===== src/rtl/uart_tx_scheduler.sv =====
// rtl/uart_tx_scheduler.sv - two-client round-robin sequencer and baud timer for a 10-bit UART PISO
//
// Arbitrates byte requests from two clients and sequences one UART frame at a
// time through an external 10-bit parallel-in/serial-out register. The frame
// is start bit (0), 8 data bits MSB first, stop bit (1).
//
// Parameters
//   CLKS_PER_BIT  clock cycles per UART bit period (>= 2)
//   FRAME_BITS    bits per frame on the line; fixed at 10
//
// Ports
//   pulse        system clock, rising edge
//   reset        synchronous active-high reset
//   req0_valid   client 0 has a byte; held until req_ack[0]
//   req0_data    client 0 byte
//   req1_valid   client 1 has a byte; held until req_ack[1]
//   req1_data    client 1 byte
//   req_ack      per-client one-cycle pulse: byte accepted and loaded into the PISO
//   tx_done      per-client one-cycle pulse: that client's frame has left the line
//   busy         high from LOAD through DONE
//   piso_enable  PISO load select (1 = parallel load, 0 = shift)
//   piso_shift   one-cycle strobe: PISO register advances this cycle
//   piso_data    byte presented to the PISO parallel inputs
//   bit_index    bit currently on the line (0 = start, 1..8 = data, 9 = stop)
module uart_tx_scheduler #(
    parameter int CLKS_PER_BIT = 434,
    parameter int FRAME_BITS   = 10
) (
    input  logic       pulse,
    input  logic       reset,
    input  logic       req0_valid,
    input  logic [7:0] req0_data,
    input  logic       req1_valid,
    input  logic [7:0] req1_data,
    output logic [1:0] req_ack,
    output logic [1:0] tx_done,
    output logic       busy,
    output logic       piso_enable,
    output logic       piso_shift,
    output logic [7:0] piso_data,
    output logic [3:0] bit_index
);

    localparam int               CNT_W    = (CLKS_PER_BIT > 1) ? $clog2(CLKS_PER_BIT) : 1;
    localparam logic [CNT_W-1:0] CNT_LAST = CNT_W'(CLKS_PER_BIT - 1);
    localparam logic [3:0]       STOP_BIT = 4'(FRAME_BITS - 1);

    typedef enum logic [1:0] {
        IDLE = 2'd0,
        LOAD = 2'd1,
        SEND = 2'd2,
        DONE = 2'd3
    } state_t;

    state_t           state;
    state_t           state_next;

    logic             grant;       // client owning the frame in flight
    logic             last_grant;  // client served most recently
    logic [CNT_W-1:0] baud_cnt;
    logic [3:0]       bit_cnt;
    logic [7:0]       data_q;      // byte captured at LOAD, held for the frame

    logic             any_req;
    logic             arb_pick;
    logic             baud_tick;

    assign any_req = req0_valid | req1_valid;

    // A lone requester always wins; under contention the client that was
    // not served last wins, so neither client can starve the other.
    assign arb_pick = (req0_valid & req1_valid) ? ~last_grant : req1_valid;

    assign baud_tick = (state == SEND) && (baud_cnt == CNT_LAST);

    assign bit_index = bit_cnt;

    always_ff @(posedge pulse) begin
        if (reset) begin
            state <= IDLE;
        end else begin
            state <= state_next;
        end
    end

    always_comb begin
        state_next  = state;
        req_ack     = 2'b00;
        tx_done     = 2'b00;
        busy        = 1'b0;
        piso_enable = 1'b0;
        piso_shift  = 1'b0;
        piso_data   = 8'h00;
        case (state)
            IDLE: begin
                if (any_req) begin
                    state_next = LOAD;
                end
            end
            LOAD: begin
                // The load strobe doubles as the shift strobe so the PISO
                // captures the whole frame on the edge that ends this cycle.
                busy        = 1'b1;
                req_ack     = grant ? 2'b10 : 2'b01;
                piso_enable = 1'b1;
                piso_shift  = 1'b1;
                piso_data   = grant ? req1_data : req0_data;
                state_next  = SEND;
            end
            SEND: begin
                busy      = 1'b1;
                piso_data = data_q;
                if (baud_tick) begin
                    // The stop bit is already on the line once bit 9 is
                    // reached; its period ends without a shift so the line
                    // stays high into the next frame.
                    if (bit_cnt == STOP_BIT) begin
                        state_next = DONE;
                    end else begin
                        piso_shift = 1'b1;
                    end
                end
            end
            DONE: begin
                busy       = 1'b1;
                tx_done    = grant ? 2'b10 : 2'b01;
                piso_data  = data_q;
                state_next = IDLE;
            end
            default: begin
                state_next = IDLE;
            end
        endcase
    end

    always_ff @(posedge pulse) begin
        if (reset) begin
            grant      <= 1'b0;
            last_grant <= 1'b1;
            baud_cnt   <= '0;
            bit_cnt    <= 4'd0;
            data_q     <= 8'h00;
        end else begin
            case (state)
                IDLE: begin
                    baud_cnt <= '0;
                    bit_cnt  <= 4'd0;
                    if (any_req) begin
                        grant <= arb_pick;
                    end
                end
                LOAD: begin
                    data_q     <= piso_data;
                    last_grant <= grant;
                    baud_cnt   <= '0;
                    bit_cnt    <= 4'd0;
                end
                SEND: begin
                    if (baud_tick) begin
                        baud_cnt <= '0;
                        if (bit_cnt != STOP_BIT) begin
                            bit_cnt <= bit_cnt + 4'd1;
                        end
                    end else begin
                        baud_cnt <= baud_cnt + 1'b1;
                    end
                end
                DONE: begin
                    baud_cnt <= '0;
                    bit_cnt  <= 4'd0;
                end
                default: begin
                    baud_cnt <= '0;
                    bit_cnt  <= 4'd0;
                end
            endcase
        end
    end

    // At most one acknowledge or completion strobe is ever active, and the
    // bit position never runs past the stop bit.
    always_ff @(posedge pulse) begin
        if (!reset) begin
            assert ($onehot0({req_ack, tx_done}));
            assert (bit_cnt <= STOP_BIT);
        end
    end

endmodule


===== config.mk =====
export PLATFORM = asap7
export DESIGN_NAME = uart_tx_scheduler
export DESIGN_NICKNAME = d
export VERILOG_FILES = /design/src/rtl/uart_tx_scheduler.sv
export SDC_FILE = /design/constraint.sdc
export NUM_CORES = 1
export LEC_CHECK = 0
export BUFFER_PORTS_ARGS = -buffer_cell BUFx2_ASAP7_75t_R
export CAP_MARGIN = 30
export CORE_MARGIN = 1
export CORE_UTILIZATION = 45
export CORNER = BC
export CTS_BUF_LIST = BUFx8_ASAP7_75t_R
export DETAILED_ROUTE_END_ITERATION = 8
export GPL_ROUTABILITY_DRIVEN = 0
export PLACE_DENSITY_LB_ADDON = 0.1
export SLEW_MARGIN = 0
export SYNTH_ARGS = -nofsm -noshare
export SYNTH_HDL_FRONTEND = slang
export SYNTH_SLANG_ARGS = --single-unit

===== constraint.sdc =====
# times in ps, capacitances in fF
create_clock -name pulse -period 200 [get_ports pulse]
set_input_delay 40 -clock pulse [delete_from_list [all_inputs] [get_ports pulse]]
set_output_delay 40 -clock pulse [all_outputs]
set_load 0.5 [all_outputs]

===== asap7_excerpts/config.mk =====
# From asap7/config.mk (excerpt)
# A value set with ?= is a default, which the design's own settings replace.
export DONT_USE_CELLS          = *x1p*_ASAP7* *xp*_ASAP7*
export DONT_USE_CELLS          += SDF* ICG*
export PLACE_DENSITY ?= 0.60
export MIN_ROUTING_LAYER       ?= M2
export MIN_CLK_ROUTING_LAYER   ?= M4
export MAX_ROUTING_LAYER       ?= M7

===== asap7_excerpts/tech.lef =====
# From asap7/lef/asap7_tech_1x_201209.lef (excerpt)
LAYER M2
  TYPE ROUTING ;
  DIRECTION HORIZONTAL ;
  WIDTH 0.018 ;
  PITCH 0.045 0.036 ;
END M2
LAYER M3
  TYPE ROUTING ;
  DIRECTION VERTICAL ;
  PITCH 0.036 ;
  WIDTH 0.018 ;
END M3
LAYER M4
  TYPE ROUTING ;
  DIRECTION HORIZONTAL ;
  PITCH 0.048 ;
  WIDTH 0.024 ;
END M4
LAYER M5
  TYPE ROUTING ;
  DIRECTION VERTICAL ;
  PITCH 0.048 ;
  WIDTH 0.024 ;
END M5
LAYER M6
  TYPE ROUTING ;
  DIRECTION HORIZONTAL ;
  PITCH 0.064 ;
  WIDTH 0.032 ;
END M6
LAYER M7
  TYPE ROUTING ;
  DIRECTION VERTICAL ;
  PITCH 0.064 ;
  WIDTH 0.032 ;
  TYPE ROUTING ;
  DIRECTION VERTICAL ;
END M7
# From asap7/lef/asap7sc7p5t_28_R_1x_220121a.lef (excerpt)
SITE asap7sc7p5t
  CLASS CORE ;
  SIZE 0.054 BY 0.270 ;
END asap7sc7p5t

===== asap7_excerpts/setRC.tcl =====
# From asap7/setRC.tcl (excerpt)
# Resistance in kohm and capacitance in fF, per um of wire. Final timing uses extracted values instead.
set_layer_rc -layer M2 -resistance 4.62311E-02 -capacitance 1.84542E-01
set_layer_rc -layer M3 -resistance 3.63251E-02 -capacitance 1.53955E-01
set_layer_rc -layer M4 -resistance 2.03083E-02 -capacitance 1.89434E-01
set_layer_rc -layer M5 -resistance 1.93005E-02 -capacitance 1.71593E-01
set_layer_rc -layer M6 -resistance 1.18619E-02 -capacitance 1.76146E-01
set_layer_rc -layer M7 -resistance 1.25311E-02 -capacitance 1.47030E-01
set_wire_rc -signal -resistance 3.23151E-02 -capacitance 1.73323E-01
set_wire_rc -clock -resistance 5.13971E-02 -capacitance 1.44549E-01

===== asap7_excerpts/cells.lib =====
/* Excerpt of the cell library that the flow read, with its values unchanged. It holds, for a
   selection of cell families, the type with the most instances after synthesis of run 1. It also
   covers part of the worst setup path after synthesis of run 1. Some of that path's arcs have their
   delay table, in full. The other tables are samples, cut to their first index points. Units and
   nominal conditions, the same in each file, are given once. Other cells, attributes and tables are
   omitted. */
/* asap7/lib/NLDM/asap7sc7p5t_INVBUF_RVT_FF_nldm_220122.lib.gz */
library (asap7sc7p5t_INVBUF_RVT_FF_nldm_211120) {
  delay_model : table_lookup;
  capacitive_load_unit (1,ff);
  leakage_power_unit : "1pW";
  time_unit : "1ps";
  voltage_unit : "1V";
  input_threshold_pct_fall : 50;
  input_threshold_pct_rise : 50;
  nom_temperature : 0;
  nom_voltage : 0.77;
  output_threshold_pct_fall : 50;
  output_threshold_pct_rise : 50;
  slew_lower_threshold_pct_fall : 10;
  slew_lower_threshold_pct_rise : 10;
  slew_upper_threshold_pct_fall : 90;
  slew_upper_threshold_pct_rise : 90;
  operating_conditions (PVT_0P77V_0C) {
    process : 1;
    temperature : 0;
    voltage : 0.77;
  }
  lu_table_template (delay_template_7x7_x1) {
    variable_1 : input_net_transition;
    variable_2 : total_output_net_capacitance;
  }
  cell (INVx1_ASAP7_75t_R) {
    area : 0.04374;
    leakage_power () {
      value : 32.6162;
    }
    pin (Y) {
      direction : output;
      function : "!A";
    }
    pin (A) {
      direction : input;
      capacitance : 0.683716;
      rise_capacitance : 0.683678;
      fall_capacitance : 0.683716;
    }
  }
  cell (INVx2_ASAP7_75t_R) {
    area : 0.05832;
    pin (Y) {
      direction : output;
      function : "!A";
      timing () {
        related_pin : "A";
        timing_sense : negative_unate;
        timing_type : combinational;
        cell_fall (delay_template_7x7_x1) {
          index_1 ("5, 10, 20, 40, 80, 160, 320");
          index_2 ("1.44, 2.88, 5.76, 11.52, 23.04, 46.08, 92.16");
          values ( \
            "4.47426, 6.20442, 9.5891, 16.3103, 29.6125, 56.3383, 109.688", \
            "5.5889, 7.70026, 11.1566, 17.8942, 31.1912, 57.9566, 111.218", \
            "7.02784, 9.84565, 14.151, 21.0103, 34.3626, 60.9401, 114.352", \
            "8.81972, 12.6278, 18.3764, 26.9845, 40.8532, 67.3162, 120.692", \
            "10.8972, 15.9492, 23.5895, 35.3561, 52.8341, 80.2448, 133.61", \
            "13.0908, 19.7824, 30.0078, 45.5245, 69.041, 104.484, 160.105", \
            "14.6247, 23.7224, 37.5652, 58.4144, 90.0868, 136.842, 207.862" \
          );
        }
      }
    }
    pin (A) {
      direction : input;
      capacitance : 1.32045;
      rise_capacitance : 1.31949;
      fall_capacitance : 1.32045;
    }
  }
}
/* asap7/lib/NLDM/asap7sc7p5t_SIMPLE_RVT_FF_nldm_211120.lib.gz */
library (asap7sc7p5t_SIMPLE_RVT_FF_nldm_250407) {
  lu_table_template (delay_template_7x7) {
    variable_1 : input_net_transition;
    variable_2 : total_output_net_capacitance;
  }
  power_lut_template (power_template_7x7) {
    variable_1 : input_transition_time;
    variable_2 : total_output_net_capacitance;
  }
  cell (AND3x1_ASAP7_75t_R) {
    area : 0.08748;
    cell_leakage_power : 64.4823;
    leakage_power () {
      value : 64.4823;
    }
    pin (Y) {
      direction : output;
      function : "(A * B * C)";
      internal_power () {
        related_pin : "C";
        rise_power (power_template_7x7) {
          index_1 ("5, 10, 20");
          index_2 ("0.72, 1.44, 2.88");
          values ( \
            "0.362125, 0.371959, 0.383826", \
            "0.351447, 0.361175, 0.373079", \
            "0.34154, 0.347904, 0.358508" \
          );
        }
      }
    }
    pin (A) {
      direction : input;
      capacitance : 0.653322;
      rise_capacitance : 0.652422;
      fall_capacitance : 0.653322;
    }
    pin (B) {
      direction : input;
      capacitance : 0.612447;
      rise_capacitance : 0.612447;
      fall_capacitance : 0.601276;
    }
    pin (C) {
      direction : input;
      capacitance : 0.645417;
      rise_capacitance : 0.645417;
      fall_capacitance : 0.633478;
    }
  }
  cell (OR2x2_ASAP7_75t_R) {
    area : 0.08748;
    pin (Y) {
      direction : output;
      function : "(A) + (B)";
      timing () {
        related_pin : "B";
        timing_sense : positive_unate;
        timing_type : combinational;
        cell_fall (delay_template_7x7) {
          index_1 ("5, 10, 20, 40, 80, 160, 320");
          index_2 ("1.44, 2.88, 5.76, 11.52, 23.04, 46.08, 92.16");
          values ( \
            "16.225, 18.6723, 22.7741, 29.9902, 43.6245, 70.4818, 124.008", \
            "17.7157, 20.1673, 24.2669, 31.485, 45.1278, 71.9987, 125.53", \
            "20.7449, 23.1828, 27.2918, 34.5244, 48.1613, 75.0262, 128.562", \
            "25.3558, 27.8826, 32.067, 39.4018, 53.0628, 79.912, 133.431", \
            "31.7211, 34.3749, 38.662, 46.0449, 59.873, 86.7579, 140.292", \
            "40.5492, 43.4688, 47.965, 55.4839, 69.2089, 96.2105, 149.902", \
            "53.1257, 56.3535, 61.3534, 69.1992, 83.0302, 109.82, 163.451" \
          );
        }
      }
    }
    pin (A) {
      direction : input;
      capacitance : 0.574119;
      rise_capacitance : 0.561511;
      fall_capacitance : 0.574119;
    }
    pin (B) {
      direction : input;
      capacitance : 0.572042;
      rise_capacitance : 0.572042;
      fall_capacitance : 0.571471;
    }
  }
}
/* asap7/lib/NLDM/asap7sc7p5t_SEQ_RVT_FF_nldm_220123.lib */
library (asap7sc7p5t_SEQ_RVT_FF_nldm_220123) {
  power_lut_template (passive_power_template_7x1) {
    variable_1 : input_transition_time;
  }
  cell (DFFHQNx1_ASAP7_75t_R) {
    area : 0.2916;
    leakage_power () {
      value : 150.698;
    }
    pin (QN) {
      direction : output;
      function : "IQN";
    }
    pin (CLK) {
      direction : input;
      capacitance : 0.52201;
      rise_capacitance : 0.517449;
      fall_capacitance : 0.52201;
      internal_power () {
        when : "(!D * !QN)";
        fall_power (passive_power_template_7x1) {
          index_1 ("5, 10");
          values ( \
            "0.729938, 0.724046" \
          );
        }
      }
    }
    pin (D) {
      direction : input;
      capacitance : 0.62135;
      rise_capacitance : 0.62135;
      fall_capacitance : 0.619256;
    }
    ff (IQN,IQNN) {
      clocked_on : "CLK";
      next_state : "!D";
    }
  }
}

# Word-level counts from Yosys, hierarchy flattened
# Index checks and enable logic that the tools add are counted.
# W data, S select, Z words.
[op_classes]
addsub = 2
mul = 0
div_mod_pow = 0
n_lt_le_gt_ge = 0
n_eq_ne = 10
n_shift = 0
n_mux = 20
n_bitwise = 3
reduce_logical = 8
[op_table]
columns = ["op", "count"]
rows = [
  ["$pmux W9 S2", 1],
  ["$pmux W8 S2", 1],
  ["$mux W2", 6],
  ["$add A9 B1 Y9 const B", 1],
  ["$eq A9 B9 Y1 const B", 1],
  ["$mux W9", 1],
  ["$mux W4", 2],
  ["$mux W8", 1],
  ["$pmux W2 S4", 1],
  ["$pmux W4 S2", 1],
  ["$reduce_or A3 Y1", 2],
  ["$mux W1", 5],
  ["$add A4 B1 Y4 const B", 1],
  ["$eq A2 B2 Y1 const B", 2],
  ["$eq A4 B4 Y1 const B", 1],
  ["$ne A2 B1 Y1 const B", 2],
  ["$ne A2 B2 Y1 const B", 2],
  ["$ne A4 B4 Y1 const B", 1],
  ["$reduce_and A2 Y1", 2],
  ["$reduce_and A3 Y1", 1],
  ["$eq A2 B1 Y1 const B", 1],
  ["$logic_not A2 Y1", 1],
  ["$pmux W1 S2", 1],
  ["$reduce_or A2 Y1", 1],
  ["4 further kinds", 4],
]
[totals]
regBits = 25
latchBits = 0
ram_bits = 0
romBits = 0
in_bits = 20
output_inout_bits = 19
elab_cells = 49
memories = 0

# Logic depth before layout (Yosys ltp)
# Gate-level depths: netlist of run 1.
[depth]
ltp_word = 4
ltp_mapped = 6
mapped_depth_nobuf = 6

# Worst setup path before layout of run 1
# Ideal clock, no wire load.
[synth_path]
kind = "reg-to-output"
from = "register baud_cnt[1]"
to = "output port piso_shift"
t_arrival_ps = 150.6
required_ps = 160.0
setup_slack_ps = 9.4
stages_incl_launch_ff = 7
path_buffers = 1
cell_sequence = "DFFHQNx1 > INVx2 > OR4x1 > OR4x1 > BUFx6f > OR2x2 > NAND2x1"
[synth_between]
elab_chain_cells = 4
[synth_rtl]
columns = ["element", "line_no", "text"]
rows = [
  ["start: declaration", "60", "logic [CNT_W-1:0] baud_cnt;"],
  ["start signal: assignment", "165", "baud_cnt <= baud_cnt + 1'b1;"],
  ["$eq A9 B9 Y1", "74", "assign baud_tick = (state == SEND) && (baud_cnt == CNT_LAST);"],
  ["$logic_and A1 B1 Y1", "74", ""],
  ["$mux W1", "113", "if (baud_tick) begin"],
  ["$pmux W1 S2", "94", "case (state)"],
  ["end: declaration", "39", "output logic piso_shift,"],
]
# Every way passes these cells.

# Final worst setup path of run 1
[layout_path]
from = "register baud_cnt[2]"
to = "output port piso_shift"
# Same word-level chain as after synthesis.

# The excerpt's cells in the synthesized netlist of run 1
[synth_cell_usage]
columns = ["lib_cell", "count", "total_area_um2"]
rows = [
  ["DFFHQNx1", 25, 7.290],
  ["INVx1", 20, 0.875],
  ["AND3x1", 13, 1.137],
  ["OR2x2", 4, 0.350],
  ["INVx2", 1, 0.058],
  ["other types (17)", 94, 9.448],
  ["total", 157, 19.158],
]

# Worst setup path after synthesis of run 1, arc by arc
# Ideal clock, no wire load.
[synth_path_start]
kind = "reg-to-output"
launch_clock_arrival_ps = 0.0
[synth_arcs]
columns = ["lib_cell", "pins", "edges", "input_slew_ps", "fanout", "load_cap_fF", "arc_delay_ps"]
rows = [
  ["DFFHQNx1", "CLK to QN", "rise to rise", 0.0, 5, 4.68, 46.7],
  ["INVx2", "A to Y", "rise to fall", 36.0, 1, 0.61, 6.4],
  ["OR4x1", "B to Y", "fall to fall", 8.3, 1, 0.61, 23.9],
  ["OR4x1", "C to Y", "fall to fall", 9.7, 2, 1.94, 30.4],
  ["BUFx6f", "A to Y", "fall to fall", 16.3, 10, 8.51, 18.2],
  ["OR2x2", "B to Y", "fall to fall", 10.8, 2, 1.65, 18.3],
  ["NAND2x1", "B to Y", "fall to rise", 8.6, 1, 0.50, 6.7],
]
[synth_path_end]
t_arrival_ps = 150.6
required_ps = 160.0
setup_slack_ps = 9.4

==> results of run 1 <==
## how the worst max path moves through the flow
stage | end | slack (ps) | cells past startpoint
floorplan | piso_shift | 9 | 6
global placement | piso_shift | 10 | 6
detailed placement | piso_data[0] | 7 | 7
CTS | piso_shift | -23 | 6
global route | piso_shift | -27 | 6
finish | piso_shift | -23 | 6
## report_power, final
part | internal (mW) | total [mW] | switching, mW
sequential | 0.203 | 0.209 | 0.00631
combinational | 0.0715 | 0.123 | 0.0513
clock | 0.0715 | 0.137 | 0.0654
total | 0.346 | 0.469 | 0.123
## cells in the final DEF, fill, tap and decap left out, types with 8 or more instances in the layout
cell,Yosys,final
OAI21x1,8,8
AO21x1,9,9
AND2x4,0,8
DFFHQNx1,25,24
INVx1,20,18
BUFx3,1,29
BUFx2,5,29
NAND2x1,13,13
AND3x1,13,13
OR3x1,10,10
OA211x2,8,8
## final cells by class
class,instances,share of cell area [%]
clock buffers,3,1.99
clock inverters,1,0.331
inverters,21,3.64
multi-input cells,104,40.9
flip-flops and latches,25,27.7
well taps,46,5.08
repair buffers,63,20.4
## sequential cells by signal, indices dropped and copies added, names as in the netlist
signal and count:
bit_index 4, data_q 8, baud_cnt 9, state 2, grant 1, last_grant 1
## cells in the mapped netlist (all sizes together)
cell and instances:
AND2 12, AND3 13, AND4 1, AO21 9, AO22 5, AOI211 2, BUF 7, DFFHQN 25
INV 21, NAND2 13, NOR2 5, OA21 5, OA211 8, OA22 1, OAI21 8, OR2 4
OR3 10, OR4 6, XOR2 2
## routing by layer
metal,GRT usage (%),part of all wire (%),vias to the layer above
M5,3.04,8.3,0
M6,0,0,0
M1,-,-,653
M3,14.8,47,85
M2,14.9,35,814
M7,0,0,-
M4,2.48,9.3,28
## per-stage QoR
stage | util [%] | setup TNS (ps) | instances | area (um^2) | hold WS, ps
2_1_floorplan | - | 0 | 157 | 19.2 | 45.0
3_3_place_gp | 59.5 | 0 | 248 | 24.0 | 46.7
3_5_place_dp | 59.5 | 0 | 248 | 24.0 | 47.8
4_1_cts | 65.1 | -108 | 262 | 26.2 | 20.2
5_1_grt | 65.6 | -144 | 263 | 26.4 | 20.3
6_report | 65.6 | -108 | 263 | 26.4 | 19.0
## worst max-delay path, cell delays in order (launching register included)
cell,delay (ps)
DFFHQNx1,40
INVx1,7
OR4x1,27
OR4x1,32
OR2x2,21
NAND2x1,8
BUFx3,12
## cell families (layout without fill, tap and decap cells)
group,after synthesis,after routing
buf+inv,28,88
simple gates,64,64
compound gates,38,38
flops,25,25
xor+xnor,2,2
## timing repair
| item | in CTS | in global routing |
|---|---|---|
| endpoints found under the setup margin | 10 | 9 |
| pin swaps | 17 | 10 |
| gates resized for setup | 20 | 3 |
| setup buffers | 10 | 1 |
==> reports/results.ini, run 1 <==
[routing]
post-route-drc-count=0
wl_m2_um=140
first_pass_iters=3
route.m4.wl_um=37
via_per_inst=6.01
finalWirelength_um=399
ant_nets=0
drt_iter0_markers=27
num_vias=1580
wl_m3_um=188
wl_per_cell_um=1.52

[final_layout]
antennaDiodeCount=0
fillers=218
seq_area_um2=7.30
multi_input_area_um2=10.8
areaGrowthSynthToFinish_pct=37.8
layout.nets=238
drive_gt1_share_pct=47.5

[min_path]
holdPathStages=2
min_to=bit_index[1]$_SDFFE_PP0P_
holdCritStartpoint=reset
hp-class=in2reg

[setup_path]
start_kind=register
r2r_slack_ps=16
end_kind=output pin
worstPathMaxFanout=2
path_class=reg2out
required_ps=160
reg2reg_to=baud_cnt[7]$_SDFF_PP0_
reg2reg_depth=6
startpoint=baud_cnt[2]$_SDFF_PP0_
crit_arrival_ps=183
worstReg2RegStart=baud_cnt[1]$_SDFF_PP0_

[yosys]
yosysSeqAreaShare_pct=38.1
yosys.area_share.simple_pct=29.8
synth.distinct_cells=22
synth_top_area_share_pct=38.1
syn_nets=177
synth_adder_area_share_pct=0
syn_inst=157
synth-xor-area-share_pct=1.67
yosysWarningCount=1
synth_comb_area_leader=simple AND/OR/NAND/NOR gates
yosysTopAreaCell=DFFHQNx1
synth-compound-area-share_pct=22.5
synth_area_leaders=DFFHQNx1 (38%), AND3x1 (5.9%), NAND2x1 (5.9%), AND2x2 (5.5%), OA211x2 (4.9%)
ys_ff_latch=25
synth_area_um2=19.2
synth_area_per_cell_um2=0.122

[floorplanning]
ioPinCount=39
fp.coreArea_um2=40.2
die_x_um=8.52
die_area_um2=72.7
row_count=23
start_util_pct=47.6
die_y_um=8.52

[outcome]
status=finished with violations
violations=setup timing

[timing]
fin_crit_sh_pct=111
finalMaxSlewViolations=0
fin_skew_ps=2.03
layout_setup_ws_ps=-22.8
layout_min_cycle_time_ps=223
slew_headroom_pct=86.7
rsz0062_at_grt=yes
finalHoldViolations=0
setup_viol=9
max_freq_ghz=4.49
tightestPinTransition_ps=42.5

[grt]
grt.overflow.total=0
grt_pass1_wl_um=661
grt_max_degree=16
first_global_vias=1594
gr-usage-all-layers_pct=7.23

[clocking]
cts_sinks=25
hold_buffers=0
cts_tree=built
clock_latency_ps=36
h-tree-depth=1
clock_path_buffers=2
root_buffer=BUFx8
clk_pin_slew_ps=15
cts_buffers=3

[run]
max-cap-violations=0

[placed_design]
portBuffers=38
dp_hpwl_um=315
place_ws_ps=7.40

[power]
p_leak_nw=18.5
power.total_mw=0.469
power.density_mw_per_mm2=17800
peakVddDrop_mv=7.68

(Power assumes the default switching activity.)
==> run 2: changes to the inputs <==
--- a/config.mk
+++ b/config.mk
@@ -8,7 +8,7 @@
 export BUFFER_PORTS_ARGS = -buffer_cell BUFx2_ASAP7_75t_R
 export CAP_MARGIN = 30
 export CORE_MARGIN = 1
-export CORE_UTILIZATION = 45
+export CORE_UTILIZATION = 59
 export CORNER = BC
 export CTS_BUF_LIST = BUFx8_ASAP7_75t_R
 export DETAILED_ROUTE_END_ITERATION = 8
==> constraint.sdc (replaced) <==
# times in ps, capacitances in fF
create_clock -name pulse -period 270 [get_ports pulse]
set_input_delay 54 -clock pulse [delete_from_list [all_inputs] [get_ports pulse]]
set_output_delay 54 -clock pulse [all_outputs]
set_load 0.5 [all_outputs]
==> reports/results.ini, run 2 (synthesis results as in run 1) <==
[placed_design]
portBuffers=38  ; unchanged
placed_area_um2=22.8  ; -4.6%
dp_hpwl_um=285  ; -9.3%

[floorplanning]
ioPinCount=39  ; unchanged
fp.coreArea_um2=30.6  ; -24%
start_util_pct=62.6  ; +15 points
row_count=20  ; -13%
die_x_um=7.70  ; -9.7%
die_area_um2=59.3  ; -18%
die_y_um=7.70  ; -9.7%

[min_path]
hp-class=in2reg
holdCritStartpoint=reset

[timing]
tightestPinTransition_ps=86.5  ; +44.0 ps
setup_viol=0  ; -9
finalMaxSlewViolations=0  ; unchanged
fin_skew_ps=1.60  ; -0.427 ps
fin_crit_sh_pct=95.8
slew_headroom_pct=73.0  ; -14 points
tns_ps=0  ; +108 ps
layout_min_cycle_time_ps=259
max_freq_ghz=3.87
finalHoldViolations=0  ; unchanged
rsz0062_at_grt=no

[grt]
grt_pass1_wl_um=604  ; -8.6%
m2_usage_pct=15.8  ; +0.89 points
grt_util_m4_pct=3.32  ; +0.84 points
gr-usage-all-layers_pct=7.72  ; +0.50 points
grt_max_degree=19  ; +3
grt_use_m3_pct=15.2  ; +0.45 points
grt.overflow.total=0  ; unchanged
first_global_vias=1458  ; -8.5%
grt_busiest_layer=M2

[power]
peakVddDrop_mv=7.87  ; +2.5%
power.density_mw_per_mm2=13700  ; -23%
p_leak_nw=14.3  ; -23%

[routing]
via_per_inst=6.24  ; +3.9%
wl_per_cell_um=1.52  ; +0.27%
drt_iter0_markers=35  ; +30%
ant_nets=0  ; unchanged
first_pass_iters=2  ; -1
num_vias=1473  ; -6.8%
post-route-drc-count=0  ; unchanged
finalWirelength_um=359  ; -10%

[final_layout]
largest_reg_flops=9  ; unchanged
drive_gt1_share_pct=39.8  ; -7.7 points
antennaDiodeCount=0  ; unchanged
final_cell_mix=BUFx2 (38), DFFHQNx1 (25), INVx1 (21)
layout.nets=217  ; -8.8%
areaGrowthSynthToFinish_pct=22.2
layout_commonest_cell=BUFx2
fillers=169  ; -22%
multi_input_area_um2=10.3  ; -4.3%
regMostFlops=baud_cnt
seq_area_um2=7.29  ; -0.20%
finalInstanceArea_um2=23.4  ; -11%

[clocking]
h-tree-depth=1  ; unchanged
post_cts.repair.setup_buffers=0  ; -10
root_buffer=BUFx8
cts_tree=built
cts_sinks=25  ; unchanged
clk_pin_slew_ps=13  ; -2 ps
clock_path_buffers=2  ; unchanged
cts_buffers=3  ; unchanged
hold_buffers=0  ; unchanged
clock_latency_ps=35  ; about the same
cts-resized-gates=0  ; -100%

[setup_path]
crit_arrival_ps=205  ; +22 ps
path_class=reg2out
start_kind=register
worstReg2RegStart=baud_cnt[1]$_SDFF_PP0_
required_ps=216  ; +56 ps
end_kind=output pin
worstPathMaxFanout=18  ; +16
startpoint=state[0]$_SDFFE_PP0P_

[run]
max-cap-violations=0  ; unchanged

[outcome]
status=finished, final reports clean

run 2: changes by cell type in the layout (fill, tap and decap cells not counted):
cell,change
DFFHQNx2,-1
INVx4,-1
INVx2,-2
AND2x4,-8
BUFx3,-25
DFFHQNx1,+1
INVx1,+3
BUFx6f,-5
AND2x2,+8
BUFx2,+9
run 2: path summary, 6_finish.rpt:
check	to	slack, ps	cells past startpoint
max	piso_data[7]	11	6
min	bit_index[1]$_SDFFE_PP0P_	36	2
max reg2reg	baud_cnt[7]$_SDFF_PP0_	80	5
min reg2reg	baud_cnt[8]$_SDFF_PP0_	48	2
run 2: worst max-delay path, stage by stage, from the launching register on:
cell      delay, ps
DFFHQNx1         40
INVx1            15
NAND2x1          19
INVx1            40
NAND2x1          29
OAI21x1          11
BUFx2            15
run 2: report_power, final:
part / internal (mW) / switching, mW / leakage (nW)
clock network: 0.0515 / 0.0432 / 0.473
registers: 0.151 / 0.00570 / 4.06
logic: 0.0377 / 0.0326 / 9.74
run 2: through the flow:
stage	hold slack, ps	util (%)	total power, mW	instances	setup WS (ps)
2_1_floorplan	45.0	-	0.211	157	65.4
3_3_place_gp	47.4	74.6	0.229	232	56.3
3_5_place_dp	48.1	74.6	0.231	232	51.9
4_1_cts	35.9	76.5	0.322	236	13.1
5_1_grt	36.5	76.5	0.329	236	2.10
6_report	36.1	76.5	0.321	236	11.4
run 2: layout make-up:
type	instances	share of cell area, %
clock buffers	3	2.24
clock inverters	1	0.187
inverters	21	3.99
multi-input cells	104	44.1
flip-flops and latches	25	31.1
well taps	40	4.98
repair buffers	42	13.3
run 2: routing by layer:
layer	routed length [um]	vias up
M6	0	0
M3	179	68
M2	128	774
M1	-	611
M7	0	-
M5	19	0
M4	31	20
==> run 3: changes to the inputs <==
--- a/config.mk
+++ b/config.mk
@@ -14,6 +14,7 @@
 export DETAILED_ROUTE_END_ITERATION = 8
 export GPL_ROUTABILITY_DRIVEN = 0
 export PLACE_DENSITY_LB_ADDON = 0.1
+export RECOVER_POWER = 100
 export SLEW_MARGIN = 0
 export SYNTH_ARGS = -nofsm -noshare
 export SYNTH_HDL_FRONTEND = slang
==> reports/results.ini, run 3 (synthesis results as in run 1) <==
[final_layout]
layout_commonest_cell=BUFx2
layout.nets=217  ; unchanged
final_cell_mix=BUFx2 (41), DFFHQNx1 (25), INVx1 (21)
areaGrowthSynthToFinish_pct=22.0
drive_gt1_share_pct=39.8  ; unchanged
final_util_pct=76.3  ; -0.14 points
antennaDiodeCount=0  ; unchanged
regMostFlops=baud_cnt
fillers=168  ; -0.59%
finalNonFillerCells=236  ; unchanged
largest_reg_flops=9  ; unchanged

[clocking]
post_cts.repair.setup_buffers=0  ; unchanged
cts-resized-gates=0  ; unchanged
clk_pin_slew_ps=13  ; about the same
clock_latency_ps=35  ; about the same
cts_sinks=25  ; unchanged
root_buffer=BUFx8
hold_buffers=0  ; unchanged
clock_path_buffers=2  ; unchanged
cts_tree=built
h-tree-depth=1  ; unchanged
cts_buffers=3  ; unchanged

[routing]
wl_m2_um=129  ; +0.78%
via_per_inst=6.24  ; about the same
drt_iter0_markers=35  ; unchanged
routed.top_layer=M5
route.m4.wl_um=31  ; unchanged
finalWirelength_um=359  ; unchanged
first_pass_iters=2  ; unchanged
ant_nets=0  ; unchanged
wl_m3_um=179  ; unchanged
num_vias=1472  ; -0.068%
post-route-drc-count=0  ; unchanged
wl_per_cell_um=1.52  ; unchanged

[floorplanning]
die_x_um=7.70  ; unchanged
fp.coreArea_um2=30.6  ; unchanged
row_count=20  ; unchanged
start_util_pct=62.6  ; unchanged
die_y_um=7.70  ; unchanged
ioPinCount=39  ; unchanged
die_area_um2=59.3  ; unchanged

[timing]
holdWs_ps=36.1  ; -0.00260 ps
max_freq_ghz=3.87  ; unchanged
finalHoldViolations=0  ; unchanged
layout_min_cycle_time_ps=259  ; unchanged
finalMaxSlewViolations=0  ; unchanged
tns_ps=0  ; unchanged
layout_setup_ws_ps=11.4  ; unchanged
rsz0062_at_grt=no
fin_crit_sh_pct=95.8  ; unchanged
tightestPinTransition_ps=86.5  ; -0.00259 ps
setup_viol=0  ; unchanged
slew_headroom_pct=73.0  ; about the same
fin_skew_ps=1.60  ; unchanged

[placed_design]
portBuffers=38  ; unchanged
dp.cells=232  ; unchanged
place_ws_ps=51.9  ; unchanged
dp_hpwl_um=285  ; unchanged

[grt]
first_global_vias=1458  ; unchanged
grt.overflow.total=0  ; unchanged
gr-usage-all-layers_pct=7.72  ; unchanged
grt_max_degree=19  ; unchanged
grt_pass1_wl_um=604  ; unchanged

[power]
power.density_mw_per_mm2=13700  ; about the same
p_leak_nw=14.2  ; -0.82%
peakVddDrop_mv=7.87  ; about the same

[setup_path]
crit_arrival_ps=205  ; about the same
start_kind=register
path_class=reg2out
worstPathMaxFanout=18  ; unchanged
end_kind=output pin
required_ps=216  ; about the same

[outcome]
status=finished, final reports clean

[run]
max-cap-violations=0  ; unchanged

[min_path]
hp-class=in2reg

==> run 3: cell count changes in the layout (fill, tap and decap cells not counted) <==
cell   before  now
BUFx2      38   41
BUFx3       4    1
==> run 3: area by class of cell <==
| cell class | count | area (um^2) | share of cell area [%] |
|---|---|---|---|
| clock buffers | 3 | 0.525 | 2.25 |
| well taps | 40 | 1.17 | 4.99 |
| inverters | 21 | 0.933 | 3.99 |
| clock inverters | 1 | 0.0437 | 0.187 |
| flip-flops and latches | 25 | 7.29 | 31.2 |
| multi-input cells | 104 | 10.3 | 44.2 |
| repair buffers | 42 | 3.08 | 13.2 |
==> run 3: worst max-delay path, stage by stage (launching register included) <==
cell      delay (ps)
DFFHQNx1          40
INVx1             15
NAND2x1           19
INVx1             40
NAND2x1           29
OAI21x1           11
BUFx2             15
==> run 3: through the flow <==
stage,area [um^2],total power [mW]
after global placement,22.8,0.229
after detailed placement,22.8,0.231
final,23.4,0.321
after global routing,23.4,0.328
after floorplan,19.2,0.211
after CTS,23.4,0.322
==> run 3: worst paths after layout <==
check	startpoint	endpoint	slack, ps	cells past startpoint
worst max-delay path	state[0]$_SDFFE_PP0P_	piso_data[7]	11	6
worst min-delay path	reset	bit_index[1]$_SDFFE_PP0P_	36	2
worst max register to register	baud_cnt[1]$_SDFF_PP0_	bit_index[3]$_SDFFE_PP0P_	76	6
worst min register to register	baud_cnt[8]$_SDFF_PP0_	baud_cnt[8]$_SDFF_PP0_	48	2
==> run 3: per-layer routing <==
| layer | track usage [%] | vias to the layer above |
|---|---|---|
| M7 | 0 | - |
| M4 | 3.32 | 20 |
| M3 | 15.2 | 68 |
| M6 | 0 | 0 |
| M5 | 3.39 | 0 |
| M1 | - | 611 |
| M2 | 15.8 | 773 |
==> run 3: report_power, final <==
group,switching (mW),internal (mW)
Clock,0.0432,0.0515
Combinational,0.0326,0.0373
Sequential,0.00568,0.151
